===== src/rtl/clk_div_pkg.sv =====
// clk_div_pkg: shared defaults for the multi-channel clock divider
package clk_div_pkg;
  localparam int CNT_W_DEF    = 32;
  localparam int DIV_INIT_DEF = 200_000;
  localparam int DIV_DISABLE  = 0;
endpackage


===== src/rtl/clk_div_chan.sv =====
// clk_div_chan: one divider channel with shadowed, glitch-free divisor updates
module clk_div_chan
  import clk_div_pkg::*;
#(
  parameter int             CNT_W    = CNT_W_DEF,
  parameter logic [CNT_W-1:0] DIV_INIT = CNT_W'(DIV_INIT_DEF)
) (
  input  logic             clk,
  input  logic             rst_n,
  input  logic             sync_clr,
  input  logic             wr_en,
  input  logic [CNT_W-1:0] wr_div,
  output logic             sq_out,
  output logic             tick,
  output logic             pending
);
  logic [CNT_W-1:0] cnt, d, shadow;
  logic disabled, terminal;
  assign disabled = d == CNT_W'(DIV_DISABLE);
  assign terminal = cnt == d - CNT_W'(1);
  // counter, divisor swap on terminal count, sync_clr phase alignment
  always_ff @(posedge clk or negedge rst_n)
    if (!rst_n) begin
      cnt     <= '0;
      d       <= DIV_INIT;
      shadow  <= DIV_INIT;
      pending <= 1'b0;
      sq_out  <= 1'b0;
      tick    <= 1'b0;
    end else if (sync_clr) begin
      cnt     <= '0;
      sq_out  <= 1'b0;
      tick    <= 1'b0;
      pending <= 1'b0;
      d       <= wr_en ? wr_div : pending ? shadow : d;
    end else if (disabled) begin
      cnt    <= '0;
      sq_out <= 1'b0;
      tick   <= 1'b0;
      if (wr_en) d <= wr_div;
    end else begin
      cnt     <= terminal ? '0 : cnt + CNT_W'(1);
      tick    <= terminal;
      sq_out  <= sq_out ^ terminal;
      d       <= terminal && pending ? shadow : d;
      pending <= wr_en | (pending & ~terminal);
      if (wr_en) shadow <= wr_div;
    end
endmodule


===== src/rtl/clk_div_multi.sv =====
// clk_div_multi: programmable multi-channel clock-enable / slow-clock generator
module clk_div_multi
  import clk_div_pkg::*;
#(
  parameter int CHANNELS = 4,
  parameter int CNT_W    = CNT_W_DEF,
  parameter int DIV_INIT = DIV_INIT_DEF,
  localparam int CH_W    = CHANNELS > 1 ? $clog2(CHANNELS) : 1
) (
  input  logic                clk,
  input  logic                rst_n,
  input  logic                sync_clr,
  input  logic                wr_en,
  input  logic [CH_W-1:0]     wr_ch,
  input  logic [CNT_W-1:0]    wr_div,
  output logic [CHANNELS-1:0] sq_out,
  output logic [CHANNELS-1:0] tick,
  output logic [CHANNELS-1:0] pending
);
  for (genvar c = 0; c < CHANNELS; c++) begin : g_ch
    logic wr_hit;
    assign wr_hit = wr_en && 32'(wr_ch) == c;
    clk_div_chan #(.CNT_W(CNT_W), .DIV_INIT(CNT_W'(DIV_INIT))) u_chan (
      .clk     (clk),
      .rst_n   (rst_n),
      .sync_clr(sync_clr),
      .wr_en   (wr_hit),
      .wr_div  (wr_div),
      .sq_out  (sq_out[c]),
      .tick    (tick[c]),
      .pending (pending[c])
    );
  end
endmodule


===== config.mk =====
export PLATFORM = asap7
export DESIGN_NAME = clk_div_multi
export DESIGN_NICKNAME = d
export VERILOG_FILES = /design/src/rtl/clk_div_pkg.sv /design/src/rtl/clk_div_chan.sv /design/src/rtl/clk_div_multi.sv
export SDC_FILE = /design/constraint.sdc
export NUM_CORES = 1
export LEC_CHECK = 0
export BUFFER_PORTS_ARGS = -buffer_cell BUFx2_ASAP7_75t_R
export CORE_UTILIZATION = 25
export CORNER = BC
export DETAILED_ROUTE_END_ITERATION = 6
export GPL_ROUTABILITY_DRIVEN = 0
export PLACE_DENSITY = 0.5
export SLEW_MARGIN = 20
export SYNTH_ARGS = -nofsm -noshare
export SYNTH_HDL_FRONTEND = slang
export SYNTH_SLANG_ARGS = --single-unit

===== constraint.sdc =====
# times in ps, capacitances in fF
create_clock -name clk -period 840 [get_ports clk]
set_input_delay 168 -clock clk [delete_from_list [all_inputs] [get_ports clk]]
set_output_delay 168 -clock clk [all_outputs]
set_load 5 [all_outputs]

===== asap7_excerpts/config.mk =====
# Excerpt of asap7/config.mk
# A value set with ?= is a default, which the design's own settings replace.
export DONT_USE_CELLS          = *x1p*_ASAP7* *xp*_ASAP7*
export DONT_USE_CELLS          += SDF* ICG*
export IO_PLACER_H             ?= M4
export IO_PLACER_V             ?= M5
export MIN_ROUTING_LAYER       ?= M2
export MIN_CLK_ROUTING_LAYER   ?= M4
export MAX_ROUTING_LAYER       ?= M7

===== asap7_excerpts/tech.lef =====
# Excerpt of asap7/lef/asap7_tech_1x_201209.lef
LAYER M2
  TYPE ROUTING ;
  DIRECTION HORIZONTAL ;
  WIDTH 0.018 ;
  PITCH 0.045 0.036 ;
END M2
LAYER M3
  TYPE ROUTING ;
  DIRECTION VERTICAL ;
  PITCH 0.036 ;
  WIDTH 0.018 ;
END M3
LAYER M4
  TYPE ROUTING ;
  DIRECTION HORIZONTAL ;
  PITCH 0.048 ;
  WIDTH 0.024 ;
END M4
LAYER M5
  TYPE ROUTING ;
  DIRECTION VERTICAL ;
  PITCH 0.048 ;
  WIDTH 0.024 ;
END M5
LAYER M6
  TYPE ROUTING ;
  DIRECTION HORIZONTAL ;
  PITCH 0.064 ;
  WIDTH 0.032 ;
END M6
LAYER M7
  TYPE ROUTING ;
  DIRECTION VERTICAL ;
  PITCH 0.064 ;
  WIDTH 0.032 ;
  TYPE ROUTING ;
  DIRECTION VERTICAL ;
END M7
# Excerpt of asap7/lef/asap7sc7p5t_28_R_1x_220121a.lef
SITE asap7sc7p5t
  CLASS CORE ;
  SIZE 0.054 BY 0.270 ;
END asap7sc7p5t

===== asap7_excerpts/setRC.tcl =====
# Excerpt of asap7/setRC.tcl
# kohm/um and fF/um, for estimates until the routed wires are extracted.
set_layer_rc -layer M2 -resistance 4.62311E-02 -capacitance 1.84542E-01
set_layer_rc -layer M3 -resistance 3.63251E-02 -capacitance 1.53955E-01
set_layer_rc -layer M4 -resistance 2.03083E-02 -capacitance 1.89434E-01
set_layer_rc -layer M5 -resistance 1.93005E-02 -capacitance 1.71593E-01
set_layer_rc -layer M6 -resistance 1.18619E-02 -capacitance 1.76146E-01
set_layer_rc -layer M7 -resistance 1.25311E-02 -capacitance 1.47030E-01
set_wire_rc -signal -resistance 3.23151E-02 -capacitance 1.73323E-01
set_wire_rc -clock -resistance 5.13971E-02 -capacitance 1.44549E-01

===== asap7_excerpts/cells.lib =====
/* Excerpt of the cell library that the flow read, with its values unchanged. It holds, for a
   selection of cell families, the type with the most total area after synthesis of run 1. Some
   cells of the worst setup path after synthesis of run 1 are included. Some of that path's arcs
   have their delay table, with only the index points near the path's slews and loads. Where several
   tables fit an arc's edges, the slowest sets its delay; tables that set no delay on this path are
   left out. Further tables are examples, with their first few index points only. All files have the
   units and conditions of the first. Other cells, attributes and tables are omitted. */
/* asap7/lib/NLDM/asap7sc7p5t_INVBUF_RVT_FF_nldm_220122.lib.gz */
library (asap7sc7p5t_INVBUF_RVT_FF_nldm_211120) {
  delay_model : table_lookup;
  capacitive_load_unit (1,ff);
  leakage_power_unit : "1pW";
  time_unit : "1ps";
  voltage_unit : "1V";
  input_threshold_pct_fall : 50;
  input_threshold_pct_rise : 50;
  nom_temperature : 0;
  nom_voltage : 0.77;
  output_threshold_pct_fall : 50;
  output_threshold_pct_rise : 50;
  slew_lower_threshold_pct_fall : 10;
  slew_lower_threshold_pct_rise : 10;
  slew_upper_threshold_pct_fall : 90;
  slew_upper_threshold_pct_rise : 90;
  operating_conditions (PVT_0P77V_0C) {
    process : 1;
    temperature : 0;
    voltage : 0.77;
  }
  lu_table_template (delay_template_7x7_x1) {
    variable_1 : input_net_transition;
    variable_2 : total_output_net_capacitance;
  }
  cell (BUFx2_ASAP7_75t_R) {
    area : 0.0729;
    pin (Y) {
      direction : output;
      function : "A";
      timing () {
        related_pin : "A";
        timing_sense : positive_unate;
        timing_type : combinational;
        cell_rise (delay_template_7x7_x1) {
          index_1 ("5, 10");
          index_2 ("2.88, 5.76");
          values ( \
            "15.1458, 19.2469", \
            "16.6819, 20.7855" \
          );
        }
      }
    }
    pin (A) {
      direction : input;
      capacitance : 0.577042;
    }
  }
  cell (INVx1_ASAP7_75t_R) {
    area : 0.04374;
    pin (Y) {
      direction : output;
      function : "!A";
      timing () {
        related_pin : "A";
        timing_sense : negative_unate;
        timing_type : combinational;
        cell_rise (delay_template_7x7_x1) {
          index_1 ("5, 10");
          index_2 ("0.72, 1.44, 2.88");
          values ( \
            "5.14806, 7.10554, 10.9386", \
            "6.61307, 8.77241, 12.5882" \
          );
        }
      }
    }
    pin (A) {
      direction : input;
      capacitance : 0.683716;
    }
  }
}
/* asap7/lib/NLDM/asap7sc7p5t_OA_RVT_FF_nldm_211120.lib.gz */
library (asap7sc7p5t_OA_RVT_FF_nldm_211120) {
  lu_table_template (delay_template_7x7_x1) {
    variable_1 : input_net_transition;
    variable_2 : total_output_net_capacitance;
  }
  cell (OAI21x1_ASAP7_75t_R) {
    area : 0.11664;
    pin (Y) {
      direction : output;
      function : "(!A1 * !A2) + (!B)";
      timing () {
        related_pin : "B";
        timing_sense : negative_unate;
        timing_type : combinational;
        when : "(!A1 * A2)";
        cell_rise (delay_template_7x7_x1) {
          index_1 ("10, 20, 40");
          index_2 ("0.72, 1.44");
          values ( \
            "5.77036, 7.0775", \
            "7.50921, 9.28714", \
            "9.86958, 12.2873" \
          );
        }
      }
    }
    pin (A1) {
      direction : input;
      capacitance : 1.23921;
    }
    pin (A2) {
      direction : input;
      capacitance : 1.07892;
    }
    pin (B) {
      direction : input;
      capacitance : 1.37889;
    }
  }
}
/* asap7/lib/NLDM/asap7sc7p5t_SIMPLE_RVT_FF_nldm_211120.lib.gz */
library (asap7sc7p5t_SIMPLE_RVT_FF_nldm_250407) {
  lu_table_template (delay_template_7x7) {
    variable_1 : input_net_transition;
    variable_2 : total_output_net_capacitance;
  }
  cell (AND3x1_ASAP7_75t_R) {
    area : 0.08748;
    cell_leakage_power : 64.4823;
    leakage_power () {
      value : 64.4823;
    }
    pin (Y) {
      direction : output;
      function : "(A * B * C)";
    }
    pin (A) {
      direction : input;
      capacitance : 0.653322;
    }
    pin (B) {
      direction : input;
      capacitance : 0.612447;
    }
    pin (C) {
      direction : input;
      capacitance : 0.645417;
    }
  }
  cell (NAND2x1_ASAP7_75t_R) {
    area : 0.08748;
    cell_leakage_power : 73.0228;
    leakage_power () {
      value : 73.0228;
    }
    pin (Y) {
      direction : output;
      function : "(!A) + (!B)";
    }
    pin (A) {
      direction : input;
      capacitance : 1.07898;
    }
    pin (B) {
      direction : input;
      capacitance : 1.08055;
    }
  }
  cell (OR5x1_ASAP7_75t_R) {
    area : 0.11664;
    pin (Y) {
      direction : output;
      function : "(A) + (B) + (C) + (D) + (E)";
      timing () {
        related_pin : "E";
        timing_sense : positive_unate;
        timing_type : combinational;
        cell_fall (delay_template_7x7) {
          index_1 ("5, 10");
          index_2 ("0.72, 1.44, 2.88");
          values ( \
            "31.5083, 34.6834, 39.835", \
            "32.3439, 35.5111, 40.6736" \
          );
        }
      }
    }
    pin (A) {
      direction : input;
      capacitance : 0.56734;
    }
    pin (B) {
      direction : input;
      capacitance : 0.522478;
    }
    pin (C) {
      direction : input;
      capacitance : 0.520474;
    }
    pin (D) {
      direction : input;
      capacitance : 0.52088;
    }
    pin (E) {
      direction : input;
      capacitance : 0.561649;
    }
  }
  cell (XNOR2x2_ASAP7_75t_R) {
    area : 0.16038;
    cell_leakage_power : 154.365;
    leakage_power () {
      value : 154.365;
    }
    pin (Y) {
      direction : output;
      function : "(A * B) + (!A * !B)";
    }
    pin (A) {
      direction : input;
      capacitance : 1.08224;
    }
    pin (B) {
      direction : input;
      capacitance : 1.01434;
    }
  }
}
/* asap7/lib/NLDM/asap7sc7p5t_SEQ_RVT_FF_nldm_220123.lib */
library (asap7sc7p5t_SEQ_RVT_FF_nldm_220123) {
  power_lut_template (passive_power_template_7x1) {
    variable_1 : input_transition_time;
  }
  cell (DFFASRHQNx1_ASAP7_75t_R) {
    area : 0.37908;
    leakage_power () {
      value : 190.671;
    }
    pin (QN) {
      direction : output;
      function : "IQN";
    }
    pin (CLK) {
      direction : input;
      capacitance : 0.503152;
      internal_power () {
        when : "(!D * !RESETN * !SETN * !QN)";
        rise_power (passive_power_template_7x1) {
          index_1 ("5, 10, 20");
          values ( \
            "0.3345, 0.32966, 0.324972" \
          );
        }
      }
    }
    pin (D) {
      direction : input;
      capacitance : 0.623429;
    }
    pin (RESETN) {
      direction : input;
      capacitance : 0.802909;
    }
    pin (SETN) {
      direction : input;
      capacitance : 1.16446;
    }
    ff (IQN,IQNN) {
      clear : "!SETN";
      clocked_on : "CLK";
      next_state : "!D";
      preset : "!RESETN";
    }
  }
}

== Word-level counts from Yosys, hierarchy flattened ==
Cells that the tools add are included.

* Input port bits: 38
* Flip-flop bits (word level): 396

* Mux-type cells: 60
* Reductions and logical operators: 25
* Bitwise operators: 21
* Add/sub/neg operators: 8
* Equality and inequality tests: 19

{| class="wikitable"
|+ Operators by type and width
! kind !! number
|-
| two-way mux 32 bit || 36
|-
| adder 32 x 1 -> 32 bit, second input constant || 4
|-
| == test 32 bit || 4
|-
| zero test 32 bit || 4
|-
| subtractor 32 x 1 -> 32 bit, second input constant || 4
|-
| two-way mux 1 bit || 24
|-
| AND reduction 3 bit || 8
|-
| != test 3 x 1 -> 1 bit, second input constant || 4
|-
| != test 3 x 2 -> 1 bit, second input constant || 4
|-
| nonzero test 3 bit || 4
|-
| NOT 1 bit || 9
|-
| logical AND 1 bit || 8
|-
| != test 2 bit, second input constant || 4
|-
| bitwise AND 1 bit || 4
|-
| == test 2 bit, second input constant || 2
|-
| bitwise OR 1 bit || 4
|-
| XOR 1 bit || 4
|-
| == test 2 x 1 -> 1 bit, second input constant || 1
|-
| zero test 2 bit || 1
|}

== Longest topological paths before layout ==
Gate-level depths: netlist of run 1.

* Depth after elaboration: 7
* Depth in mapped cells: 13
* Gate-level depth less buffers: 8

== Cells and area by module ==
From an unflattened synthesis of run 1, not the netlist that was laid out.

* Cell total of the unflattened synthesis: 2702
* Area, all modules: 388.747 µm²

{| class="wikitable"
|+ Modules (own cells, without submodules)
! module !! instances !! cells each !! sequential area each (µm²) !! area an instance (µm²)
|-
| clk_div_chan || 4 || 674 || 37.529 || 97.059
|-
| clk_div_multi || 1 || 6 || 0.000 || 0.510
|}

== Worst setup path before layout of run 1 ==
No wires, ideal clock.

* Path type: input -> register
* Start: in wr_ch[0]
* End: reg g_ch[2].u_chan.d[16]
* Path buffers: 2
* Data arrival time: 371.7 ps
* Data required time: 824.5 ps
* Slack: 452.8 ps
* Setup time: 15.5 ps
* Stages: 10
* Cells stage by stage: INVx1 -> AND3x1 -> BUFx2 -> NAND3x1 -> OA221x2 -> OR5x1 -> OR4x2 -> BUFx2 -> AO21x1 -> OAI21x1

* Cells in the longest elaborated chain, start to end: 4

{| class="wikitable"
|+ Ends and longest elaborated chain
! what !! RTL line !! RTL
|-
| start: declaration || clk_div_multi.sv:14 || <nowiki>input logic [CH_W-1:0] wr_ch,</nowiki>
|-
| == test 2 bit * || clk_div_multi.sv:22 || <nowiki>assign wr_hit = wr_en && 32'(wr_ch) == c;</nowiki>
|-
| logical AND 1 bit * || clk_div_multi.sv:22 ||
|-
| != test 3 x 1 -> 1 bit (no source line), or another cell as far along || -- ||
|-
| AND reduction 3 bit (no source line) or two-way mux 32 bit (tied branches) || -- ||
|-
| end signal: assignment || clk_div_chan.sv:35 || <nowiki>d <= wr_en ? wr_div : pending ? shadow : d;</nowiki>
|-
| end signal: assignment || clk_div_chan.sv:40 || <nowiki>if (wr_en) d <= wr_div;</nowiki>
|-
| end signal: assignment || clk_div_chan.sv:45 || <nowiki>d <= terminal && pending ? shadow : d;</nowiki>
|-
| end: declaration || clk_div_chan.sv:17 || <nowiki>logic [CNT_W-1:0] cnt, d, shadow;</nowiki>
|}

Every way passes the cells marked *; elsewhere a longest branch is shown, timed or not.
A chain may end at the register's enable or synchronous reset.

== Final worst setup path of run 1 ==
* Start: reg g_ch[0].u_chan.d[1]
* End: reg g_ch[0].u_chan.cnt[8]

* Cells in the longest elaborated chain, start to end: 5

{| class="wikitable"
|+ Ends and longest elaborated chain
! what !! RTL line !! RTL
|-
| start: declaration || clk_div_chan.sv:17 ||
|-
| start signal: assignment || clk_div_chan.sv:35 ||
|-
| start signal: assignment || clk_div_chan.sv:40 ||
|-
| start signal: assignment || clk_div_chan.sv:45 ||
|-
| subtractor 32 x 1 -> 32 bit || clk_div_chan.sv:20 || <nowiki>assign terminal = cnt == d - CNT_W'(1);</nowiki>
|-
| == test 32 bit || clk_div_chan.sv:20 ||
|-
| two-way mux 32 bit || clk_div_chan.sv:42 || <nowiki>cnt <= terminal ? '0 : cnt + CNT_W'(1);</nowiki>
|-
| two-way mux 32 bit * || clk_div_chan.sv:36 || <nowiki>end else if (disabled) begin</nowiki>
|-
| two-way mux 32 bit * || clk_div_chan.sv:30 || <nowiki>end else if (sync_clr) begin</nowiki>
|-
| end signal: assignment || clk_div_chan.sv:42 ||
|-
| end: declaration || clk_div_chan.sv:17 ||
|}

Marks and branches as above.

== Cells and area after synthesis of run 1, for the excerpt's cell types ==
{| class="wikitable"
|+ Instances and area
! cell type !! number !! total area (µm²)
|-
| DFFASRHQNx1 || 396 || 150.116
|-
| NAND2x1 || 303 || 26.506
|-
| XNOR2x2 || 153 || 24.538
|-
| AND3x1 || 280 || 24.494
|-
| BUFx2 || 239 || 17.423
|-
| OAI21x1 || 65 || 7.582
|-
| INVx1 || 141 || 6.167
|-
| OR5x1 || 34 || 3.966
|-
| other types (37) || 1292 || 144.342
|-
| all cells || 2903 || 405.134
|}

== Cell delays on the worst setup path before layout of run 1 ==
No wires, ideal clock.

* Path type: input -> register
* Arrival at the input port: 168.0 ps

{| class="wikitable"
|+ Arc by arc
! cell type !! pins !! transitions !! input transition (ps) !! load (fF) !! arc delay (ps) !! arrival at the output (ps)
|-
| INVx1 || A->Y || fall->rise || 0.0 || 1.92 || 6.7 || 174.7
|-
| AND3x1 || C->Y || rise->rise || 12.3 || 0.58 || 17.6 || 192.3
|-
| BUFx2 || A->Y || rise->rise || 8.3 || 5.39 || 19.7 || 212.0
|-
| NAND3x1 || C->Y || rise->fall || 18.9 || 1.01 || 9.1 || 221.2
|-
| OA221x2 || A2->Y || fall->fall || 13.7 || 1.13 || 28.4 || 249.6
|-
| OR5x1 || E->Y || fall->fall || 9.3 || 0.63 || 31.8 || 281.4
|-
| OR4x2 || D->Y || fall->fall || 10.8 || 5.22 || 40.1 || 321.5
|-
| BUFx2 || A->Y || fall->fall || 21.9 || 6.34 || 25.4 || 346.9
|-
| AO21x1 || A2->Y || fall->fall || 18.9 || 1.38 || 19.2 || 366.1
|-
| OAI21x1 || B->Y || fall->rise || 10.4 || 0.62 || 5.7 || 371.7
|}

* Data arrival time: 371.7 ps
* Data required time: 824.5 ps
* Slack: 452.8 ps

==> out/qor.csv, run 1 <==
metric,value,unit
Inserted Diodes,0,
CP endpoint kind,flip-flop,
Synth cell types,45,
CP required,898,ps
Initial DRT Pass Iterations,4,
CTS Buf Count,24,
CP bufs+invs,0,
fin area,430,um2
Setup TNS,0,ps
clock latency on the worst-skew pair,77,ps
clock slew at reported path FFs,16,ps
Clock Power Share,24.8,%
WL M4,591,um
Least-Margin Pin Slew,263,ps
PD cells,5490,nW/um2
final core utilization,26.8,%
Hold Slack,43.7,ps
# rows,148,
IO Port Bufs,49,
via density per instance,8.01,
Cell Int Power,1.48,mW
Final Net Count,3166,
initial core utilization,25.2,%
maximum fanout along the worst path,33,
Sinks on Clock Net,396,
Tcrit/Tclk final,63.7,%
share of power burned in registers,36.3,%
synth top area cells,"DFFASRHQNx1 (37%), NAND2x1 (6.5%), XNOR2x2 (6.1%)",
skew final,8.32,ps
ys flop type,DFFASRHQNx1,
Synth area leader,DFFASRHQNx1,
Antenna Violating Nets Remaining,0,
violation count after the first detailed-route iteration,758,
placed inst area,419,um2
GRT overflow,0,
RSZ-0062 raised after global routing,no,
Max-cap violations,0,
Worst slew margin,17.8,%
# H-tree levels,1,
hold-fix buffers at CTS,0,
share of cells above drive strength 1,24.3,%
Post-CTS Setup Repair Bufs,0,
max incr delay on CP,122,ps
M2 wire length,4.29,mm
Avg Inst Size Synth,0.140,um2
# DRC,0,
global-route wire length before repair,14.7,mm
Synth top area share,37.1,%
CTS root buffer,BUFx8,
sequential share of the synthesized area,37.1,%
kind of critical path,reg -> reg,
Comb pwr share,38.9,%
vias,28200,
Final Max Slew Viols,0,
Placed Instances,3469,
DIE HEIGHT,42.3,um
status,completed,
Post-Synthesis Cell Area,405,um2
Post-DP HPWL,6.62,mm
Cells after Synth,2903,
Worst Path Arrival,593,ps
CTS tree,built,
CP cell instances,AND4x1 > AND5x1 > AND5x1 > XNOR2x2 > OR2x2 > AND5x1 > NAND2x1 > AND4x1,
final setup fails,0,
Leak,224,nW
die width,42.3,um
peak supply drop,0.00243,V
Core ar.,1610,um2
routed wire length,9.78,mm
per-cell routed wire length,2.78,um
IO Pins,50,
filler cell count,7059,
CP Launch Type,flip-flop,
worst hold-check path type,reg -> reg,
Reg area,150,um2
"flops & latches, synth",396,
Yosys warning count,1,
Syn-to-layout area delta,6.23,%
"Hold Vio Cnt, Final",0,
CP top delay family,simple AND/OR/NAND/NOR gates,
Post-synth top cells,"DFFASRHQNx1 (396), NAND2x1 (303), AND3x1 (280)",
largest net degree at the start of global routing,98,
Worst path slowest cell,NAND2x1,
crit path time final,535,ps
Net Switching,0.883,mW
total die area,1790,um2
Global Route Usage Sum,6.36,%
Switching Share,37.4,%
most used cell along the critical path,AND5x1,
"non-filler cells, final",3517,
Post-synth ARST share,100,%
Max Clock Freq,1.87,GHz
"count leader, synth",DFFASRHQNx1,
post-cts resize count,0,
CTS Buffer Depth,3,
vias in the first global route,24300,
M3 wire length,4.73,mm
Multi-input gate area,229,um2
FF-to-FF setup slack,305,ps
## power groups by stage
stage	logic, mW	clock network (mW)	registers (mW)
finish	0.920	0.585	0.858
global route	0.961	0.618	0.867
CTS	0.917	0.597	0.857
detailed placement	0.915	0	0.867
global placement	0.913	0	0.870
floorplan	0.897	0	0.795
## stage by stage
step / setup WS, ps / power [mW]
floorplan: 453 / 1.69
global placement: 294 / 1.78
detailed placement: 289 / 1.78
CTS: 320 / 2.37
global route: 292 / 2.45
finish: 305 / 2.36
## logic make-up after synthesis
group / count (synthesis) / share of synthesized area, %
flip-flops: 396 / 37.1
adder cells (fa/ha/maj): 1 / 0.0324
buffers and inverters: 408 / 6.51
AO/OA/AOI/OAI: 661 / 19.0
XOR/XNOR: 230 / 9.10
AND/OR/NAND/NOR: 1206 / 28.3
other: 1 / 0.0108
## state kept, by name, summed over array words and instances, names as in the netlist
name	count
g_ch.u_chan.d	128
g_ch.u_chan.pending	4
g_ch.u_chan.shadow	128
g_ch.u_chan.cnt	128
g_ch.u_chan.sq_out	4
g_ch.u_chan.tick	4
## per-layer routing
metal	up-vias	global-route usage [%]	part of all wire (%)
M2	16600	16.2	44
M1	10300	-	-
M4	96	1.07	6.0
M3	1164	12.8	48
M5	0	0.856	1.7
M6	0	0	0
M7	-	0	0
## layout make-up
| type | count | area share, % |
|---|---|---|
| inverter | 141 | 1.43 |
| tap | 371 | 2.51 |
| tie | 396 | 4.02 |
| timing repair buffer | 71 | 1.59 |
| sequential | 396 | 34.9 |
| clock buffer | 35 | 2.09 |
| clock inverter | 9 | 0.308 |
| multi-input combinational | 2098 | 53.2 |
## path summary, 6_finish.rpt
| kind | start | end | depth (start not counted) |
|---|---|---|---|
| setup / recovery | g_ch[0].u_chan.d[1] | g_ch[0].u_chan.cnt[8] | 8 |
| hold / removal | g_ch[2].u_chan.d[3] | g_ch[2].u_chan.d[3] | 1 |
| setup reg to reg | g_ch[0].u_chan.d[1] | g_ch[0].u_chan.cnt[8] | 8 |
| hold reg to reg | g_ch[2].u_chan.d[3] | g_ch[2].u_chan.d[3] | 1 |
| max in group asynchronous | rst_n | g_ch[2].u_chan.shadow[16] | 3 |
| min in group asynchronous | rst_n | g_ch[3].u_chan.shadow[4] | 1 |
## worst reg2reg max path: stages (launching register included)
cell	delay, ps
DFFASRHQNx1	67
AND4x1	62
AND5x1	46
AND5x1	33
XNOR2x2	29
OR2x2	17
AND5x1	76
NAND2x1	127
AND4x1	58
## cell usage in the layout, fill, tap and decap left out, drive strengths merged, types with 28 or more instances in the layout
cell / Yosys / layout
XNOR2: 153 / 153
AOI22: 34 / 34
NAND2: 304 / 304
OR5: 34 / 34
OAI21: 65 / 65
AND4: 111 / 111
NOR3: 38 / 38
AND2: 60 / 60
TIEHI: 1 / 396
OA211: 67 / 67
AND3: 281 / 281
OR4: 28 / 28
AO221: 36 / 36
OR2: 46 / 46
AO211: 34 / 34
OA21: 182 / 182
BUF: 267 / 106
DFFASRHQN: 396 / 396
NOR2: 123 / 123
AND5: 48 / 48
OR3: 109 / 109
XOR2: 77 / 77
INV: 141 / 148
AO21: 189 / 189
Note: power is estimated with default switching activity, not from simulation.
==> inputs of run 2 (changes only) <==
PLACE_DENSITY = 0.51   (was 0.5)
clock period = 460 ps   (was 840 ps; I/O delays follow)
==> run 2 against run 1 <==
Sequential share of layout area decreased by 0.22 points. Non-clock buffer count is 36 higher. First-iteration DRC count is 6.7% lower. Critical path depth grew 2. Fmax grew 32%. Die area unchanged. Critical path type unchanged.
==> out/qor.csv, run 2 (same netlist as run 1, synthesis figures left out) <==
metric,value,unit,change
maximum fanout along the worst path,23,,-30%
Final Net Count,3202,,+1.1%
Leak,227,nW,+1.6%
Least-Margin Pin Slew,181,ps,-81.9 ps
IO Port Bufs,49,,unchanged
placed inst area,423,um2,+0.95%
Post-DP HPWL,6.75,mm,+2.0%
post-cts resize count,0,,unchanged
Cell Int Power,2.73,mW,+84%
kind of critical path,reg -> reg,,
die width,42.3,um,unchanged
total die area,1790,um2,unchanged
Final Max Slew Viols,0,,unchanged
final setup fails,0,,unchanged
Syn-to-layout area delta,6.91,%,
Placed Instances,3509,,+1.2%
CP endpoint kind,flip-flop,,
Core ar.,1610,um2,unchanged
share of cells above drive strength 1,25.1,%,+0.86 points
worst hold-check path type,in -> async,,
RSZ-0062 raised after global routing,no,,
DIE HEIGHT,42.3,um,unchanged
# rows,148,,unchanged
CTS Buffer Depth,3,,unchanged
GRT overflow,0,,unchanged
CP Launch Type,flip-flop,,
CTS root buffer,BUFx8,,
Net Switching,1.61,mW,+83%
Switching Share,37.1,%,-0.21 points
initial core utilization,25.2,%,unchanged
global-route wire length before repair,14.4,mm,-2.0%
CTS tree,built,,
fin area,433,um2,+0.64%
Clock Power Share,25.0,%,+0.2 points
"Hold Vio Cnt, Final",0,,unchanged
CP required,520,ps,-377 ps
Worst slew margin,43.4,%,+26 points
"commonest non-fill, non-tap cells in the layout","DFFASRHQNx1 (396), TIEHIx1 (396), NAND2x1 (302), AND3x1 (280), AO21x1 (187)",,
Tot Pwr,4.34,mW,+84%
# H-tree levels,1,,unchanged
Sinks on Clock Net,396,,unchanged
Tcrit/Tclk final,88.3,%,+25 points
share of power burned in registers,36.0,%,-0.3 points
Setup TNS,0,ps,unchanged
Worst Path Arrival,467,ps,-126 ps
Initial DRT Pass Iterations,4,,unchanged
Post-CTS Setup Repair Bufs,0,,unchanged
skew final,10.4,ps,+2.12 ps
Antenna Violating Nets Remaining,0,,unchanged
crit path time final,406,ps,-129 ps
final core utilization,27.0,%,+0.17 points
final worst setup slack,53.7,ps,-251 ps
clock latency on the worst-skew pair,78,ps,about the same
vias in the first global route,24100,,-0.94%
PD cells,10000,nW/um2,+82%
Comb pwr share,39.0,%,about the same
IO Pins,50,,unchanged
clock slew at reported path FFs,14,ps,-2 ps
"non-filler cells, final",3553,,+1.0%
Hold Slack,18.6,ps,-25.2 ps
Inserted Diodes,0,,unchanged
hold-fix buffers at CTS,0,,unchanged
Global Route Usage Sum,6.25,%,-0.11 points
Max-cap violations,0,,unchanged
Max Clock Freq,2.46,GHz,+32%
routed wire length,9.70,mm,-0.86%
peak supply drop,0.00373,V,+53%
via density per instance,7.95,,-0.68%
# DRC,0,,unchanged
CTS Buf Count,24,,unchanged
violation count after the first detailed-route iteration,707,,-6.7%
largest net degree at the start of global routing,89,,-9.2%
pre-CTS setup slack,60.3,ps,-229 ps
status,completed,,
biggest registers after layout,"g_ch.u_chan.cnt: 128 flops, g_ch.u_chan.d: 128 flops, g_ch.u_chan.shadow: 128 flops",,
vias,28300,,+0.34%
per-cell routed wire length,2.73,um,-1.9%
run 2: changes by cell type in the layout (fill, tap and decap cells not counted):
cell,previous run,this run
BUFx12,4,3
INVx4,0,4
BUFx6f,3,14
BUFx2,53,49
INVx5,6,3
BUFx8,6,9
BUFx16f,26,22
CKINVDCx6p67,0,1
BUFx3,14,44
CKINVDCx5p33,2,0
INVx3,1,2
run 2: worst max-delay path, cell delays in order (launching register included):
cell and delay, ps:
DFFASRHQNx1 59, AND5x1 36, BUFx3 23, AND4x2 38, AND5x1 33, XNOR2x2 25
OR5x1 31, OR5x1 53, BUFx3 43, XNOR2x2 28, AND2x2 14
run 2: layout make-up:
class / instances / area (um2)
Fill cell: 7086 / 1170
Multi-Input combinational cell: 2098 / 229
Tie cell: 396 / 17.3
Clock buffer: 34 / 9.23
Tap cell: 371 / 10.8
Clock inverter: 10 / 1.15
Sequential cell: 396 / 150
Inverter: 141 / 6.17
Timing Repair Buffer: 107 / 9.56
run 2: power groups by stage:
stage	Sequential [mW]	Combinational, mW	Clock [mW]
after floorplan	1.45	1.64	0
after global placement	1.58	1.68	0
after detailed placement	1.58	1.68	0
after CTS	1.56	1.69	1.11
after global routing	1.58	1.76	1.15
final	1.56	1.69	1.08
run 2: metal layers:
metal	up-vias	wire, um	track usage, %
M1	10300	-	-
M6	0	0	0
M3	1153	4750	12.6
M5	0	170	0.869
M7	-	0	0
M2	16700	4210	16.1
M4	114	565	0.781
run 2: final timing paths:
| kind | cells after the start | start | endpoint | slack [ps] |
|---|---|---|---|---|
| max | 10 | g_ch[3].u_chan.d[1] | g_ch[3].u_chan.sq_out | 54 |
| max in group asynchronous | 2 | rst_n | g_ch[3].u_chan.d[11] | 282 |
| min | 1 | rst_n | g_ch[0].u_chan.cnt[26] | 19 |
| min in group clk | 2 | wr_div[19] | g_ch[3].u_chan.shadow[19] | 41 |
| max reg2reg | 10 | g_ch[3].u_chan.d[1] | g_ch[3].u_chan.sq_out | 54 |
| min reg2reg | 1 | g_ch[2].u_chan.d[26] | g_ch[2].u_chan.d[26] | 44 |
